**config.mk**
```make
export PLATFORM = asap7
export DESIGN_NAME = uart_rx_controller
export DESIGN_NICKNAME = d
export VERILOG_FILES = /design/src/rtl/uart_pkg.sv /design/src/rtl/uart_bit_timer.sv /design/src/rtl/uart_rx_controller.sv
export SDC_FILE = /design/constraint.sdc
export NUM_CORES = 1
export LEC_CHECK = 0
export BUFFER_PORTS_ARGS = -buffer_cell BUFx2_ASAP7_75t_R
export CAP_MARGIN = 40
export CORE_UTILIZATION = 62
export CORNER = TC
export CTS_BUF_LIST = BUFx8_ASAP7_75t_R
export CTS_CLUSTER_SIZE = 25
export DETAILED_ROUTE_END_ITERATION = 12
export GPL_TIMING_DRIVEN = 0
export PLACE_DENSITY = 0.87
export SYNTH_ARGS = -nofsm -noshare
export SYNTH_HDL_FRONTEND = slang
export SYNTH_SLANG_ARGS = --single-unit
export TNS_END_PERCENT = 20
```
**constraint.sdc**
```tcl
# times in ps, capacitances in fF
create_clock -name clk -period 470 [get_ports clk]
set_input_delay 70.5 -clock clk [delete_from_list [all_inputs] [get_ports clk]]
set_output_delay 70.5 -clock clk [all_outputs]
set_load 10 [all_outputs]
```
**src/rtl/uart_pkg.sv**
```systemverilog
// Shared types and defaults for the UART receive frame sequencer.
package uart_pkg;

    typedef enum logic [2:0] {
        IDLE,
        START,
        DATA,
        STOP,
        BREAK
    } rx_state_t;

    localparam int UART_DEFAULT_CLKS_PER_BIT = 16;
    localparam int UART_DEFAULT_DATA_BITS    = 8;

    // Width of a counter that has to reach clks - 1; never narrower than one bit.
    function automatic int baud_cnt_width(input int clks);
        return (clks > 2) ? $clog2(clks) : 1;
    endfunction

endpackage

```
**src/rtl/uart_bit_timer.sv**
```systemverilog
// Baud-rate counter: flags the mid-bit and end-of-bit points of a serial bit.
module uart_bit_timer
    import uart_pkg::*;
#(
    parameter int CLKS_PER_BIT = UART_DEFAULT_CLKS_PER_BIT
) (
    input  logic clk,
    input  logic rst_n,
    input  logic clear,
    output logic half_tick,
    output logic full_tick
);

    localparam int CW = baud_cnt_width(CLKS_PER_BIT);
    localparam logic [CW-1:0] HALF_CNT = CW'(CLKS_PER_BIT / 2 - 1);
    localparam logic [CW-1:0] FULL_CNT = CW'(CLKS_PER_BIT - 1);

    logic [CW-1:0] cnt;

    // NOTE: non-blocking assignment keeps every flop updating from pre-edge values.
    always_ff @(posedge clk or negedge rst_n) begin
        if (!rst_n) begin
            cnt <= '0;
        end else if (clear) begin
            cnt <= '0;
        end else begin
            cnt <= cnt + CW'(1);
        end
    end

    assign half_tick = (cnt == HALF_CNT);
    assign full_tick = (cnt == FULL_CNT);

endmodule

```
**src/rtl/uart_rx_controller.sv**
```systemverilog
// UART receive frame sequencer: synchronises the line, finds the start bit and
// strobes each mid-bit sample into an external shift register.
module uart_rx_controller
    import uart_pkg::*;
#(
    parameter int CLKS_PER_BIT = UART_DEFAULT_CLKS_PER_BIT,
    parameter int DATA_BITS    = UART_DEFAULT_DATA_BITS
) (
    input  logic       clk,
    input  logic       rst_n,
    input  logic       rx_in,
    input  logic       enable,
    output logic       clr_datapath,
    output logic       shift_en,
    output logic       sample_bit,
    output logic [2:0] bit_idx,
    output logic       frame_done,
    output logic       frame_err,
    output logic       busy
);

    localparam logic [2:0] LAST_IDX = 3'(DATA_BITS - 1);

    rx_state_t  state, state_next;
    logic [2:0] bit_idx_next;
    logic       rx_meta, rx_s, rx_q;
    logic       half_tick, full_tick, timer_clear;

    // Synchroniser resets to the idle-high line level so reset release never looks like a start edge.
    always_ff @(posedge clk or negedge rst_n) begin
        if (!rst_n) begin
            rx_meta <= 1'b1;
            rx_s    <= 1'b1;
            rx_q    <= 1'b1;
        end else begin
            rx_meta <= rx_in;
            rx_s    <= rx_meta;
            rx_q    <= rx_s;
        end
    end

    always_ff @(posedge clk or negedge rst_n) begin
        if (!rst_n) begin
            state   <= IDLE;
            bit_idx <= '0;
        end else begin
            state   <= state_next;
            bit_idx <= bit_idx_next;
        end
    end

    // NOTE: every always_comb output gets a default first so no path can infer a latch.
    always_comb begin
        state_next   = state;
        bit_idx_next = bit_idx;
        clr_datapath = 1'b0;
        shift_en     = 1'b0;
        sample_bit   = 1'b0;
        frame_done   = 1'b0;
        frame_err    = 1'b0;
        unique case (state)
            IDLE: begin
                if (enable && rx_q && !rx_s) begin
                    state_next   = START;
                    clr_datapath = 1'b1;
                end
            end
            START: begin
                if (half_tick) begin
                    if (!rx_s) begin
                        state_next   = DATA;
                        bit_idx_next = '0;
                    end else begin
                        state_next = IDLE;
                    end
                end
            end
            DATA: begin
                if (full_tick) begin
                    shift_en   = 1'b1;
                    sample_bit = rx_s;
                    if (bit_idx == LAST_IDX) begin
                        state_next = STOP;
                    end else begin
                        bit_idx_next = bit_idx + 3'd1;
                    end
                end
            end
            STOP: begin
                if (full_tick) begin
                    if (rx_s) begin
                        frame_done = 1'b1;
                        state_next = IDLE;
                    end else begin
                        frame_err  = 1'b1;
                        state_next = BREAK;
                    end
                end
            end
            BREAK: begin
                if (rx_s) begin
                    state_next = IDLE;
                end
            end
            default: state_next = IDLE;
        endcase
    end

    // Restart the bit period on every state change and after each data sample.
    assign timer_clear = (state_next != state) || shift_en;
    assign busy        = (state != IDLE);

    uart_bit_timer #(
        .CLKS_PER_BIT(CLKS_PER_BIT)
    ) u_bit_timer (
        .clk      (clk),
        .rst_n    (rst_n),
        .clear    (timer_clear),
        .half_tick(half_tick),
        .full_tick(full_tick)
    );

endmodule

```
* Yosys cells after proc, flatten, opt, wreduce, memory -nomap -nowiden
Cells that the tools add are included.
** Word-level totals
- Output and inout bits :: 9
- Word-level logic and storage cells :: 55
- Input bits :: 4
- Flip-flop bits (word level) :: 13
** Operators by class
- Muxes and demuxes :: 27
- Equality and inequality tests :: 12
- Reductions and logical operators :: 8
- Add/subtract/negate cells :: 2
** Operator list (number)
- 2-to-1 mux 3 bit :: 11
- case mux 3 bit (5 select lines) :: 1
- 2-to-1 mux 1 bit :: 12
- != test 2 bit, second input constant :: 4
- == test 3 x 2 -> 1 bit, second input constant :: 2
- == test 3 bit, second input constant :: 2
- case mux 3 bit (2 select lines) :: 1
- AND reduction 5 bit :: 1
- adder 4 x 1 -> 4 bit, second input constant :: 1
- == test 4 x 3 -> 1 bit, second input constant :: 1
- == test 4 bit, second input constant :: 1
- 2-to-1 mux 4 bit :: 1
- adder 3 x 1 -> 3 bit, second input constant :: 1
- == test 3 x 1 -> 1 bit, second input constant :: 1
- zero test 3 bit :: 1
- != test 3 bit :: 1
- nonzero test 3 bit :: 1
- logical AND 1 bit :: 2
- 2-to-1 mux 2 bit :: 1
- nonzero test 2 bit :: 1
- zero test 1 bit :: 1
- logical OR 1 bit :: 1

* Longest topological paths before layout
Gate-level depths: netlist of run 1.
- Word-level depth :: 7
- Gate-level depth with buffers :: 6
- Depth with buffers taken out :: 5

* Cells and area by module
A second synthesis of run 1 with hierarchy kept.
** Unflattened totals
- Cells, all modules :: 80
- Area, all modules :: 11.168 µm²
** By module, submodules not included
- uart_rx_controller :: seq. area each 3.412 µm², area each 7.990 µm², instances 1, cells an instance 60
- uart_bit_timer :: seq. area each 1.516 µm², area each 3.178 µm², instances 1, cells an instance 20

* Least setup slack after synthesis of run 1
Ideal clock, no wire load.
- Path kind :: reg2out
- Start :: reg u_bit_timer.cnt[0]
- End :: out frame_done
- Data required time :: 399.5 ps
- Arrival time :: 233.9 ps
- Setup slack :: 165.6 ps
- Stages on the path, launching flop included :: 5
- Buffers on the path :: 0
- Cells stage by stage :: DFFASRHQNx1 NOR3x1 NAND2x1 OR5x2 INVx1
** Between the ends
- Cells in the longest elaborated chain, start to end :: 3
** RTL lines
- from (decl) :: RTL line uart_bit_timer.sv:18 : logic [CW-1:0] cnt;
- from (signal assigned) :: RTL line uart_bit_timer.sv:27 : cnt <= cnt + CW'(1);
- == test 4 bit :: RTL line uart_bit_timer.sv:32 : assign full_tick = (cnt == FULL_CNT);
- 2-to-1 mux 1 bit :: RTL line uart_rx_controller.sv:90 : if (full_tick) begin
- 2-to-1 mux 1 bit :: RTL line uart_rx_controller.sv:61 : unique case (state)
- to (decl) :: RTL line uart_rx_controller.sv:17 : output logic frame_done,
No other way between the ends.

* Worst setup path after layout of run 1
Same ends and word-level chain as after synthesis.

==> metrics.log, run 1 <==
[metrics] status: finished, final reports clean
[metrics] aggregate global-route resource usage: 6.605%
[metrics] # Max-Cap Violations: 0
[metrics] max incr delay on CP: 80 ps
[metrics] worst-case vdd ir drop: 3.534 mV
[metrics] CTS tree: done
[metrics] Sink Count: 13
[metrics] power density over the cells: 10970 mW/mm2
[metrics] number of port buffers: 12
[metrics] share of layout cells above drive strength 1: 33.65%
[metrics] RSZ-0062 raised after global routing: false
[metrics] M4 Wirelength: 20 um
[metrics] required time at the worst-slack endpoint: 400 ps
[metrics] WHS: 29.87 ps
[metrics] Max Buffers Root-to-Sink: 2
[metrics] class of the tightest hold or removal check: input port to register
[metrics] growth of design area from synthesis to finish: 25.93%
[metrics] largest fanout on the critical path: 6
[metrics] synthesis-stage register bit count: 13
[metrics] netlist area before placement: 10.96 um2
[metrics] cell types occupying the most area after synthesis: DFFASRHQNx1 (45%), INVx1 (5.2%), AND2x2 (4.8%)
[metrics] Via density: 6.142
[metrics] placer congestion estimate: 0.4831
[metrics] global-route wire length before repair: 303 um
[metrics] total routed wire length on the M2 layer: 61 um
[metrics] GR Overflow Total: 0
[metrics] floorplan die width: 6.205 um
[metrics] Max Fclk: 2.728 GHz
[metrics] Layout Cells excl Fill: 134
[metrics] shortest period the worst path allows: 366.6 ps
[metrics] max_slew headroom: 80.83%
[metrics] crit share post-route: 78.00%
[metrics] post-detail-place hpwl: 129.4 um
[metrics] number of top-level design ports: 13
[metrics] worst setup path class: register to primary output
[metrics] CTS Root Cell: BUFx8
[metrics] type of element launching the critical path: register
[metrics] number of pins exceeding their max-slew limit in the final report: 0
[metrics] # nets final: 109
[metrics] Diodes inserted: 0
[metrics] count of yosys warnings during synthesis: 1
[metrics] full die area: 38.50 um2
[metrics] share of flip-flops with an asynchronous set or reset: 100.0%
[metrics] total length of routed M3 wires: 97 um
[metrics] pin count of the biggest net entering global routing: 14
[metrics] hold violation total from the final report: 0
[metrics] endpoint type of the worst setup path: primary output
[metrics] Total Power: 151.4 uW
[metrics] sequential area share after synthesis: 44.95%
[metrics] H-Tree Level Count: 1
[metrics] detailed-routing iteration count for the pre-antenna-repair pass: 2
[metrics] row count: 15
[metrics] detailed-route DRC error count: 0
[metrics] antenna-violating nets left: 0
[metrics] Hold Buf Count CTS: 0
[metrics] cell type with the highest aggregate area in the netlist: DFFASRHQNx1
[metrics] top cells by instance count after synthesis: DFFASRHQNx1 (13), INVx1 (13), AND2x2 (6)
[metrics] post-CTS sizing: 0
[metrics] cell chain of the critical path: NOR3x1 > NAND2x1 > OR5x2 > INVx1 > BUFx2
[metrics] total placed cells including tap cells: 130
[metrics] WL/cell: 1.403 um
[metrics] Initial Utilization: 65.11%
[metrics] slew of the pin with the lowest slew margin: 61.34 ps
[metrics] Syn Area/Cell: 0.1443 um2
[metrics] CORE AREA: 16.84 um2
[metrics] fraction of synthesized cell area taken by the top area cell type: 44.95%
[metrics] CTS Buf Count: 3
[metrics] vertical extent of the die: 6.205 um
[metrics] predominant post-synthesis flop cell: DFFASRHQNx1
[metrics] final clock skew: 1.228 ps
[metrics] cell with the largest stage delay on the worst path: DFFASRHQNx1
[metrics] Routed WL: 188 um
[metrics] Leakage Power: 10.10 nW
[metrics] data arrival at the endpoint of the critical path: 296 ps
[metrics] count of vias placed by the detailed router: 823
[metrics] Iter 0 DRT Violations: 25
[metrics] Post-Synthesis Cells: 76
[metrics] setup TNS: 0 ps
[metrics] library cells used by synthesis: 24
[metrics] post-CTS setup-driven buffer insertion count: 0
[metrics] Final setup viols: 0
[metrics] clock transition time at the flip-flop clock pins of the worst setup and hold paths: 12 ps
[metrics] number of global-route vias before repair: 731
[metrics] clock latency of the later-clocked register in the worst-skew pair: 43 ps
==> report_power, final <==
part	internal [mW]	leakage (nW)	switching (mW)
sequential	0.0381	2.10	0.00986
combinational	0.0339	7.27	0.0362
clock	0.0220	0.742	0.0114
==> path summary, 6_finish.rpt <==
path | start | to | slack, ps | depth (start not counted)
setup / recovery | u_bit_timer.cnt[0]$_DFF_PN0_ | frame_done | 103 | 5
hold / removal | rx_in | rx_meta$_DFF_PN1_ | 30 | 1
setup reg to reg | u_bit_timer.cnt[0]$_DFF_PN0_ | u_bit_timer.cnt[3]$_DFF_PN0_ | 203 | 5
hold reg to reg | rx_meta$_DFF_PN1_ | rx_s$_DFF_PN1_ | 49 | 1
max in group asynchronous | rst_n | rx_s$_DFF_PN1_ | 402 | 1
min in group asynchronous | rst_n | state[1]$_DFF_PN0_ | 31 | 1
==> sequential cells by signal (all words and copies together) (netlist names) <==
signal           count
rx_q                 1
bit_idx              3
rx_meta              1
rx_s                 1
u_bit_timer.cnt      4
state                3
==> cell type report <==
type,instances,area (um2)
plain buffers,3,0.4374
flip-flops and latches,13,4.928
tie cells,13,0.5686
repair buffers,12,0.8748
fillers,77,3.033
inverters,13,0.5686
clock inverters,1,0.04374
clock buffers,3,0.5249
multi-input cells,46,4.986
well taps,30,0.8748
==> cells in the final DEF (no fill, tap or decap) <==
master / netlist / final
AND2x2: 6 / 6
AND3x1: 5 / 5
AND3x2: 2 / 2
AND4x1: 3 / 3
AND4x2: 1 / 1
AND5x2: 1 / 1
AO21x1: 5 / 5
AOI211x1: 1 / 1
AOI21x1: 1 / 1
BUFx2: 0 / 12
BUFx6f: 3 / 3
BUFx8: 0 / 3
DFFASRHQNx1: 13 / 13
INVx1: 13 / 14
NAND2x1: 3 / 3
NAND2x2: 1 / 1
NAND3x1: 1 / 1
NOR2x1: 4 / 4
NOR3x1: 1 / 1
OA211x2: 3 / 3
OAI21x1: 1 / 1
OR3x1: 3 / 3
OR5x1: 1 / 1
OR5x2: 1 / 1
TIEHIx1: 1 / 13
XOR2x2: 2 / 2
==> through the flow <==
stage / util (%) / worst slack, ps / instance area, um2
2_1_floorplan: - / 165.6 / 11.49
3_3_place_gp: 78.61 / 158.1 / 13.24
3_5_place_dp: 78.61 / 156.3 / 13.24
4_1_cts: 81.99 / 106.1 / 13.81
5_1_grt: 81.99 / 95.88 / 13.81
6_report: 81.99 / 103.4 / 13.81
==> routing by layer <==
| metal | vias up | share of wire, % | track usage [%] |
|---|---|---|---|
| M7 | - | 0 | 0 |
| M4 | 14 | 11 | 2.576 |
| M1 | 297 | - | - |
| M3 | 66 | 52 | 14.01 |
| M6 | 0 | 0 | 0 |
| M2 | 446 | 32 | 13.16 |
| M5 | 0 | 4.3 | 2.521 |
==> logic make-up (layout without fill, tap and decap cells) <==
| logic type | Yosys count | in the layout | synth area share [%] |
|---|---|---|---|
| AO/OA/AOI/OAI | 11 | 11 | 10.90 |
| flip-flops | 13 | 13 | 44.95 |
| other | 1 | 13 | 0.3989 |
| buffers and inverters | 16 | 32 | 9.176 |
| AND/OR/NAND/NOR | 33 | 33 | 31.65 |
| XOR/XNOR | 2 | 2 | 2.926 |
==> worst max-delay path, delay by kind of cell (launching register included) <==
kind / cells / cell delay (ps)
flip-flops: 1 / 80
buffers and inverters: 2 / 47
AND/OR/NAND/NOR: 3 / 125
No activity file was read; power rests on OpenSTA's default activity.
==> run 2, diff against run 1 <==
--- a/config.mk
+++ b/config.mk
@@ -7,13 +7,13 @@
 export LEC_CHECK = 0
 export BUFFER_PORTS_ARGS = -buffer_cell BUFx2_ASAP7_75t_R
 export CAP_MARGIN = 40
-export CORE_UTILIZATION = 62
+export CORE_UTILIZATION = 58
 export CORNER = TC
 export CTS_BUF_LIST = BUFx8_ASAP7_75t_R
 export CTS_CLUSTER_SIZE = 25
 export DETAILED_ROUTE_END_ITERATION = 12
 export GPL_TIMING_DRIVEN = 0
-export PLACE_DENSITY = 0.87
+export PLACE_DENSITY = 0.82
 export SYNTH_ARGS = -nofsm -noshare
 export SYNTH_HDL_FRONTEND = slang
 export SYNTH_SLANG_ARGS = --single-unit
==> constraint.sdc (replaced) <==
# times in ps, capacitances in fF
create_clock -name clk -period 380 [get_ports clk]
set_input_delay 57 -clock clk [delete_from_list [all_inputs] [get_ports clk]]
set_output_delay 57 -clock clk [all_outputs]
set_load 10 [all_outputs]
==> metrics.log, run 2 (synthesized netlist as in run 1, its figures left out) <==
[metrics] status: finished, final reports clean
[metrics] floorplan die width: 6.347 um
[metrics] total placed cells including tap cells: 130
[metrics] type of element launching the critical path: register
[metrics] Sink Count: 13
[metrics] Routed WL: 171 um
[metrics] Initial Utilization: 62.67%
[metrics] worst-case vdd ir drop: 4.214 mV
[metrics] antenna-violating nets left: 0
[metrics] total routed wire length on the M2 layer: 66 um
[metrics] CTS tree: done
[metrics] layer carrying the most global-route usage: M2
[metrics] flip-flop count of the largest register after layout: 4
[metrics] GR Overflow Total: 0
[metrics] global-route wire length before repair: 289 um
[metrics] vertical extent of the die: 6.347 um
[metrics] share of layout cells above drive strength 1: 33.65%
[metrics] Diodes inserted: 0
[metrics] number of global-route vias before repair: 674
[metrics] detailed-route DRC error count: 0
[metrics] largest fanout on the critical path: 6
[metrics] endpoint type of the worst setup path: primary output
[metrics] count of buffer and inverter cells on the critical path: 2
[metrics] count of vias placed by the detailed router: 745
[metrics] Max Fclk: 2.873 GHz
[metrics] GR Layer Usage M3: 10.79%
[metrics] number of top-level design ports: 13
[metrics] RSZ-0062 raised after global routing: false
[metrics] number of pins exceeding their max-slew limit in the final report: 0
[metrics] slew of the pin with the lowest slew margin: 60.17 ps
[metrics] M4 layer usage reported by global route: 2.268%
[metrics] cell chain of the critical path: NOR3x1 > NAND2x1 > OR5x2 > INVx1 > BUFx2
[metrics] hold violation total from the final report: 0
[metrics] clock transition time at the flip-flop clock pins of the worst setup and hold paths: 12 ps
[metrics] WHS: 15.98 ps
[metrics] WL/cell: 1.276 um
[metrics] cell area after layout: 13.81 um2
[metrics] CTS Buf Count: 3
[metrics] data arrival at the endpoint of the critical path: 291 ps
[metrics] Hold Buf Count CTS: 0
[metrics] cell with the largest stage delay on the worst path: DFFASRHQNx1
[metrics] Via density: 5.560
[metrics] full die area: 40.28 um2
[metrics] max incr delay on CP: 78 ps
[metrics] Leakage Power: 10.10 nW
[metrics] final clock skew: 0.9654 ps
[metrics] # nets final: 109
[metrics] H-Tree Level Count: 1
[metrics] Final setup viols: 0
[metrics] M2 routing resource usage after global routing: 11.69%
[metrics] clock latency of the later-clocked register in the worst-skew pair: 43 ps
[metrics] total length of routed M3 wires: 84 um
[metrics] number of port buffers: 12
[metrics] crit share post-route: 91.61%
[metrics] worst setup path class: register to primary output
[metrics] class of the tightest hold or removal check: input port to register
[metrics] Top reg by flops: u_bit_timer.cnt
[metrics] placer congestion estimate: 0.4870
[metrics] growth of design area from synthesis to finish: 25.93%
[metrics] row count: 15
[metrics] Max Buffers Root-to-Sink: 2
[metrics] # Max-Cap Violations: 0
[metrics] Crit Reg-Reg Startpoint: u_bit_timer.cnt[0]$_DFF_PN0_
[metrics] CTS Root Cell: BUFx8
[metrics] startpoint of the most critical hold path: rx_in
[metrics] post-detail-place hpwl: 127 um
[metrics] max_slew headroom: 81.20%
[metrics] M4 Wirelength: 13 um
[metrics] setup TNS: 0 ps
[metrics] required time at the worst-slack endpoint: 323 ps
[metrics] power density over the cells: 13420 mW/mm2
[metrics] critical path startpoint: u_bit_timer.cnt[0]$_DFF_PN0_
[metrics] Iter 0 DRT Violations: 21
[metrics] post-CTS setup-driven buffer insertion count: 0
[metrics] pin count of the biggest net entering global routing: 14
[metrics] commonest cells after routing, fill and taps aside: INVx1 (14), DFFASRHQNx1 (13), TIEHIx1 (13), BUFx2 (12), AND2x2 (6)
[metrics] post-CTS sizing: 0
[metrics] fin util: 78.92%
[metrics] worst setup slack after placement: 79.51 ps
[metrics] final worst setup slack: 31.90 ps
[metrics] detailed-routing iteration count for the pre-antenna-repair pass: 2
[metrics] most common cell after layout, fill and taps aside: INVx1
[metrics] Total Power: 185.4 uW
[metrics] CORE AREA: 17.50 um2
[metrics] registers with the most flip-flops: u_bit_timer.cnt x4, bit_idx x3, state x3
[metrics] shortest period the worst path allows: 348.1 ps
[metrics] cell type group with the largest total delay on the critical path: simple AND/OR/NAND/NOR gates
[metrics] aggregate global-route resource usage: 5.603%
[metrics] Layout Cells excl Fill: 134
[metrics] placed cell area: 13.24 um2
==> run 2: cell counts in the layout (fill, tap and decap cells not counted) <==
No cell type changed its count.
==> run 2: worst register-to-register path: stages (launching register included) <==
cell,delay (ps)
DFFASRHQNx1,76
NOR3x1,36
NAND2x1,36
OA211x2,36
OA211x2,32
AND3x2,30
==> run 2: layout make-up <==
cell class	count	area, um2
Clock buffer	3	0.5249
Clock inverter	1	0.04374
Inverter	13	0.5686
Sequential cell	13	4.928
Multi-Input combinational cell	46	4.986
Tie cell	13	0.5686
Buffer	3	0.4374
Fill cell	91	3.689
Timing Repair Buffer	12	0.8748
Tap cell	30	0.8748
==> run 2: power by group <==
group / internal (mW) / total (mW) / leakage (nW) / switching (mW)
combinational: 0.0419 / 0.0859 / 7.27 / 0.0440
clock: 0.0272 / 0.0407 / 0.742 / 0.0135
sequential: 0.0471 / 0.0587 / 2.10 / 0.0116
total: 0.116 / 0.185 / 10.1 / 0.0691
==> run 2: worst paths after layout <==
check / cells after the start / endpoint / slack (ps)
max in group asynchronous: 1 / rx_q$_DFF_PN1_ / 326
worst min-delay path: 1 / rx_meta$_DFF_PN1_ / 16
min in group asynchronous: 1 / u_bit_timer.cnt[2]$_DFF_PN0_ / 18
worst min register to register: 1 / rx_s$_DFF_PN1_ / 47
worst max-delay path: 5 / frame_done / 32
worst max register to register: 5 / u_bit_timer.cnt[3]$_DFF_PN0_ / 117
==> run 2: routing by layer <==
layer / vias to the layer above / share of wire, %
M1: 297 / -
M2: 399 / 39
M3: 38 / 49
M4: 11 / 7.6
M5: 0 / 4.1
M6: 0 / 0
M7: - / 0
==> run 3, diff against run 2 <==
--- a/config.mk
+++ b/config.mk
@@ -6,14 +6,14 @@
 export NUM_CORES = 1
 export LEC_CHECK = 0
 export BUFFER_PORTS_ARGS = -buffer_cell BUFx2_ASAP7_75t_R
-export CAP_MARGIN = 40
-export CORE_UTILIZATION = 58
+export CAP_MARGIN = 0
+export CORE_ASPECT_RATIO = 1.4
+export CORE_UTILIZATION = 25
 export CORNER = TC
 export CTS_BUF_LIST = BUFx8_ASAP7_75t_R
 export CTS_CLUSTER_SIZE = 25
 export DETAILED_ROUTE_END_ITERATION = 12
 export GPL_TIMING_DRIVEN = 0
-export PLACE_DENSITY = 0.82
 export SYNTH_ARGS = -nofsm -noshare
 export SYNTH_HDL_FRONTEND = slang
 export SYNTH_SLANG_ARGS = --single-unit
==> metrics.log, run 3 (synthesized netlist as in run 1, its figures left out) <==
[metrics] status: finished, final reports clean
[metrics] shortest period the worst path allows: 347.9 ps
[metrics] commonest cells after routing, fill and taps aside: INVx1 (14), DFFASRHQNx1 (13), TIEHIx1 (13), BUFx2 (12), AND2x2 (6)
[metrics] crit share post-route: 91.55%
[metrics] max incr delay on CP: 78 ps
[metrics] floorplan die width: 7.596 um
[metrics] Max Buffers Root-to-Sink: 2
[metrics] pin count of the biggest net entering global routing: 14
[metrics] # nets final: 109
[metrics] number of port buffers: 12
[metrics] antenna-violating nets left: 0
[metrics] placed cell area: 14.00 um2
[metrics] count of vias placed by the detailed router: 761
[metrics] share of layout cells above drive strength 1: 33.65%
[metrics] Crit Reg-Reg Endpoint: u_bit_timer.cnt[3]$_DFF_PN0_
[metrics] most common cell after layout, fill and taps aside: INVx1
[metrics] power density over the cells: 12820 mW/mm2
[metrics] data arrival at the endpoint of the critical path: 291 ps
[metrics] fin util: 34.64%
[metrics] CTS Buf Count: 3
[metrics] worst-case vdd ir drop: 5.368 mV
[metrics] slew of the pin with the lowest slew margin: 63.34 ps
[metrics] registers with the most flip-flops: u_bit_timer.cnt x4, bit_idx x3, state x3
[metrics] max_slew headroom: 80.21%
[metrics] CTS Root Cell: BUFx8
[metrics] worst setup path class: register to primary output
[metrics] cell with the largest stage delay on the worst path: DFFASRHQNx1
[metrics] count of buffer and inverter cells on the critical path: 2
[metrics] Leakage Power: 10.10 nW
[metrics] Initial Utilization: 26.07%
[metrics] final clock skew: 1.102 ps
[metrics] endpoint type of the worst setup path: primary output
[metrics] GR Overflow Total: 0
[metrics] cell chain of the critical path: NOR3x1 > NAND2x1 > OR5x2 > INVx1 > BUFx2
[metrics] clock latency of the later-clocked register in the worst-skew pair: 43 ps
[metrics] vertical extent of the die: 9.834 um
[metrics] Routed WL: 194 um
[metrics] startpoint of the most critical hold path: rx_in
[metrics] Top reg by flops: u_bit_timer.cnt
[metrics] Diodes inserted: 0
[metrics] placer congestion estimate: 0.4831
[metrics] post-CTS setup-driven buffer insertion count: 0
[metrics] RSZ-0062 raised after global routing: false
[metrics] full die area: 74.70 um2
[metrics] row count: 28
[metrics] H-Tree Level Count: 1
[metrics] detailed-route DRC error count: 0
[metrics] class of the tightest hold or removal check: input port to register
[metrics] clock transition time at the flip-flop clock pins of the worst setup and hold paths: 12 ps
[metrics] post-CTS sizing: 0
[metrics] flip-flop count of the largest register after layout: 4
[metrics] Sink Count: 13
[metrics] hold violation total from the final report: 0
[metrics] largest fanout on the critical path: 6
[metrics] number of top-level design ports: 13
[metrics] aggregate global-route resource usage: 3.549%
[metrics] CORE AREA: 42.05 um2
[metrics] Reg2Reg Depth: 5
[metrics] cell type group with the largest total delay on the critical path: simple AND/OR/NAND/NOR gates
[metrics] setup TNS: 0 ps
[metrics] type of element launching the critical path: register
[metrics] register-to-register setup slack: 118 ps
[metrics] CTS tree: done
[metrics] growth of design area from synthesis to finish: 32.85%
[metrics] cell area after layout: 14.57 um2
[metrics] Crit Reg-Reg Startpoint: u_bit_timer.cnt[0]$_DFF_PN0_
[metrics] number of global-route vias before repair: 789
[metrics] number of pins exceeding their max-slew limit in the final report: 0
[metrics] Iter 0 DRT Violations: 21
[metrics] Final setup viols: 0
[metrics] post-detail-place hpwl: 152.1 um
[metrics] WL/cell: 1.213 um
[metrics] Via density: 4.756
[metrics] # Max-Cap Violations: 0
[metrics] count of cells along the worst hold path: 1
[metrics] required time at the worst-slack endpoint: 323 ps
[metrics] detailed-routing iteration count for the pre-antenna-repair pass: 2
[metrics] global-route wire length before repair: 343 um
[metrics] Hold Buf Count CTS: 0
[metrics] hold worst-path end: rx_meta$_DFF_PN1_
[metrics] Max Fclk: 2.874 GHz
run 3: cell counts in the layout (fill, tap and decap cells not counted):
Identical to the previous run, type by type.
run 3: where the power goes:
part           internal, mW  total [mW]  leakage [nW]  switching [mW]
Clock                0.0272      0.0417         0.742          0.0145
Combinational        0.0420      0.0863          7.27          0.0444
Sequential           0.0471      0.0587          2.10          0.0116
Total                 0.116       0.187          10.1          0.0704
run 3: worst max-delay path by stage:
stage	start	slack (ps)	depth (start not counted)	to
3_5_place_dp	u_bit_timer.cnt[0]$_DFF_PN0_	79	5	frame_done
3_3_place_gp	u_bit_timer.cnt[0]$_DFF_PN0_	80	5	frame_done
6_report	u_bit_timer.cnt[0]$_DFF_PN0_	32	5	frame_done
4_1_cts	u_bit_timer.cnt[0]$_DFF_PN0_	32	5	frame_done
5_1_grt	u_bit_timer.cnt[0]$_DFF_PN0_	22	5	frame_done
2_1_floorplan	u_bit_timer.cnt[0]$_DFF_PN0_	89	4	frame_done
run 3: cell type report:
cell class	count	area, um2
plain buffers	3	0.4374
clock buffers	3	0.5249
clock inverters	1	0.04374
fillers	224	27.48
inverters	13	0.5686
multi-input cells	46	4.986
flip-flops and latches	13	4.928
well taps	56	1.633
tie cells	13	0.5686
repair buffers	12	0.8748
run 3: layer usage:
layer | track usage, % | routed length [um] | vias up
M2 | 6.559 | 67 | 419
M7 | 0 | 0 | -
M6 | 0 | 0 | 0
M5 | 1.694 | 10 | 0
M1 | - | - | 297
M3 | 7.742 | 108 | 31
M4 | 1.209 | 9 | 14
run 3: worst register-to-register path: cells and delay by family (launching register included):
| kind | cells | stage delay, ps |
|---|---|---|
| DFF | 1 | 76 |
| and+or+nand+nor | 3 | 101 |
| AOI/OAI and AO/OA | 2 | 68 |
run 3: per-stage QoR:
step | hold WS (ps) | total power, mW | cells | worst slack (ps)
2_1_floorplan | 30.33 | 0.1348 | 88 | 89.10
3_3_place_gp | 47.24 | 0.1448 | 156 | 79.77
3_5_place_dp | 48.14 | 0.1460 | 156 | 79.16
4_1_cts | 15.17 | 0.1886 | 160 | 31.64
5_1_grt | 14.12 | 0.1940 | 160 | 22.34
6_report | 15.71 | 0.1867 | 160 | 32.11
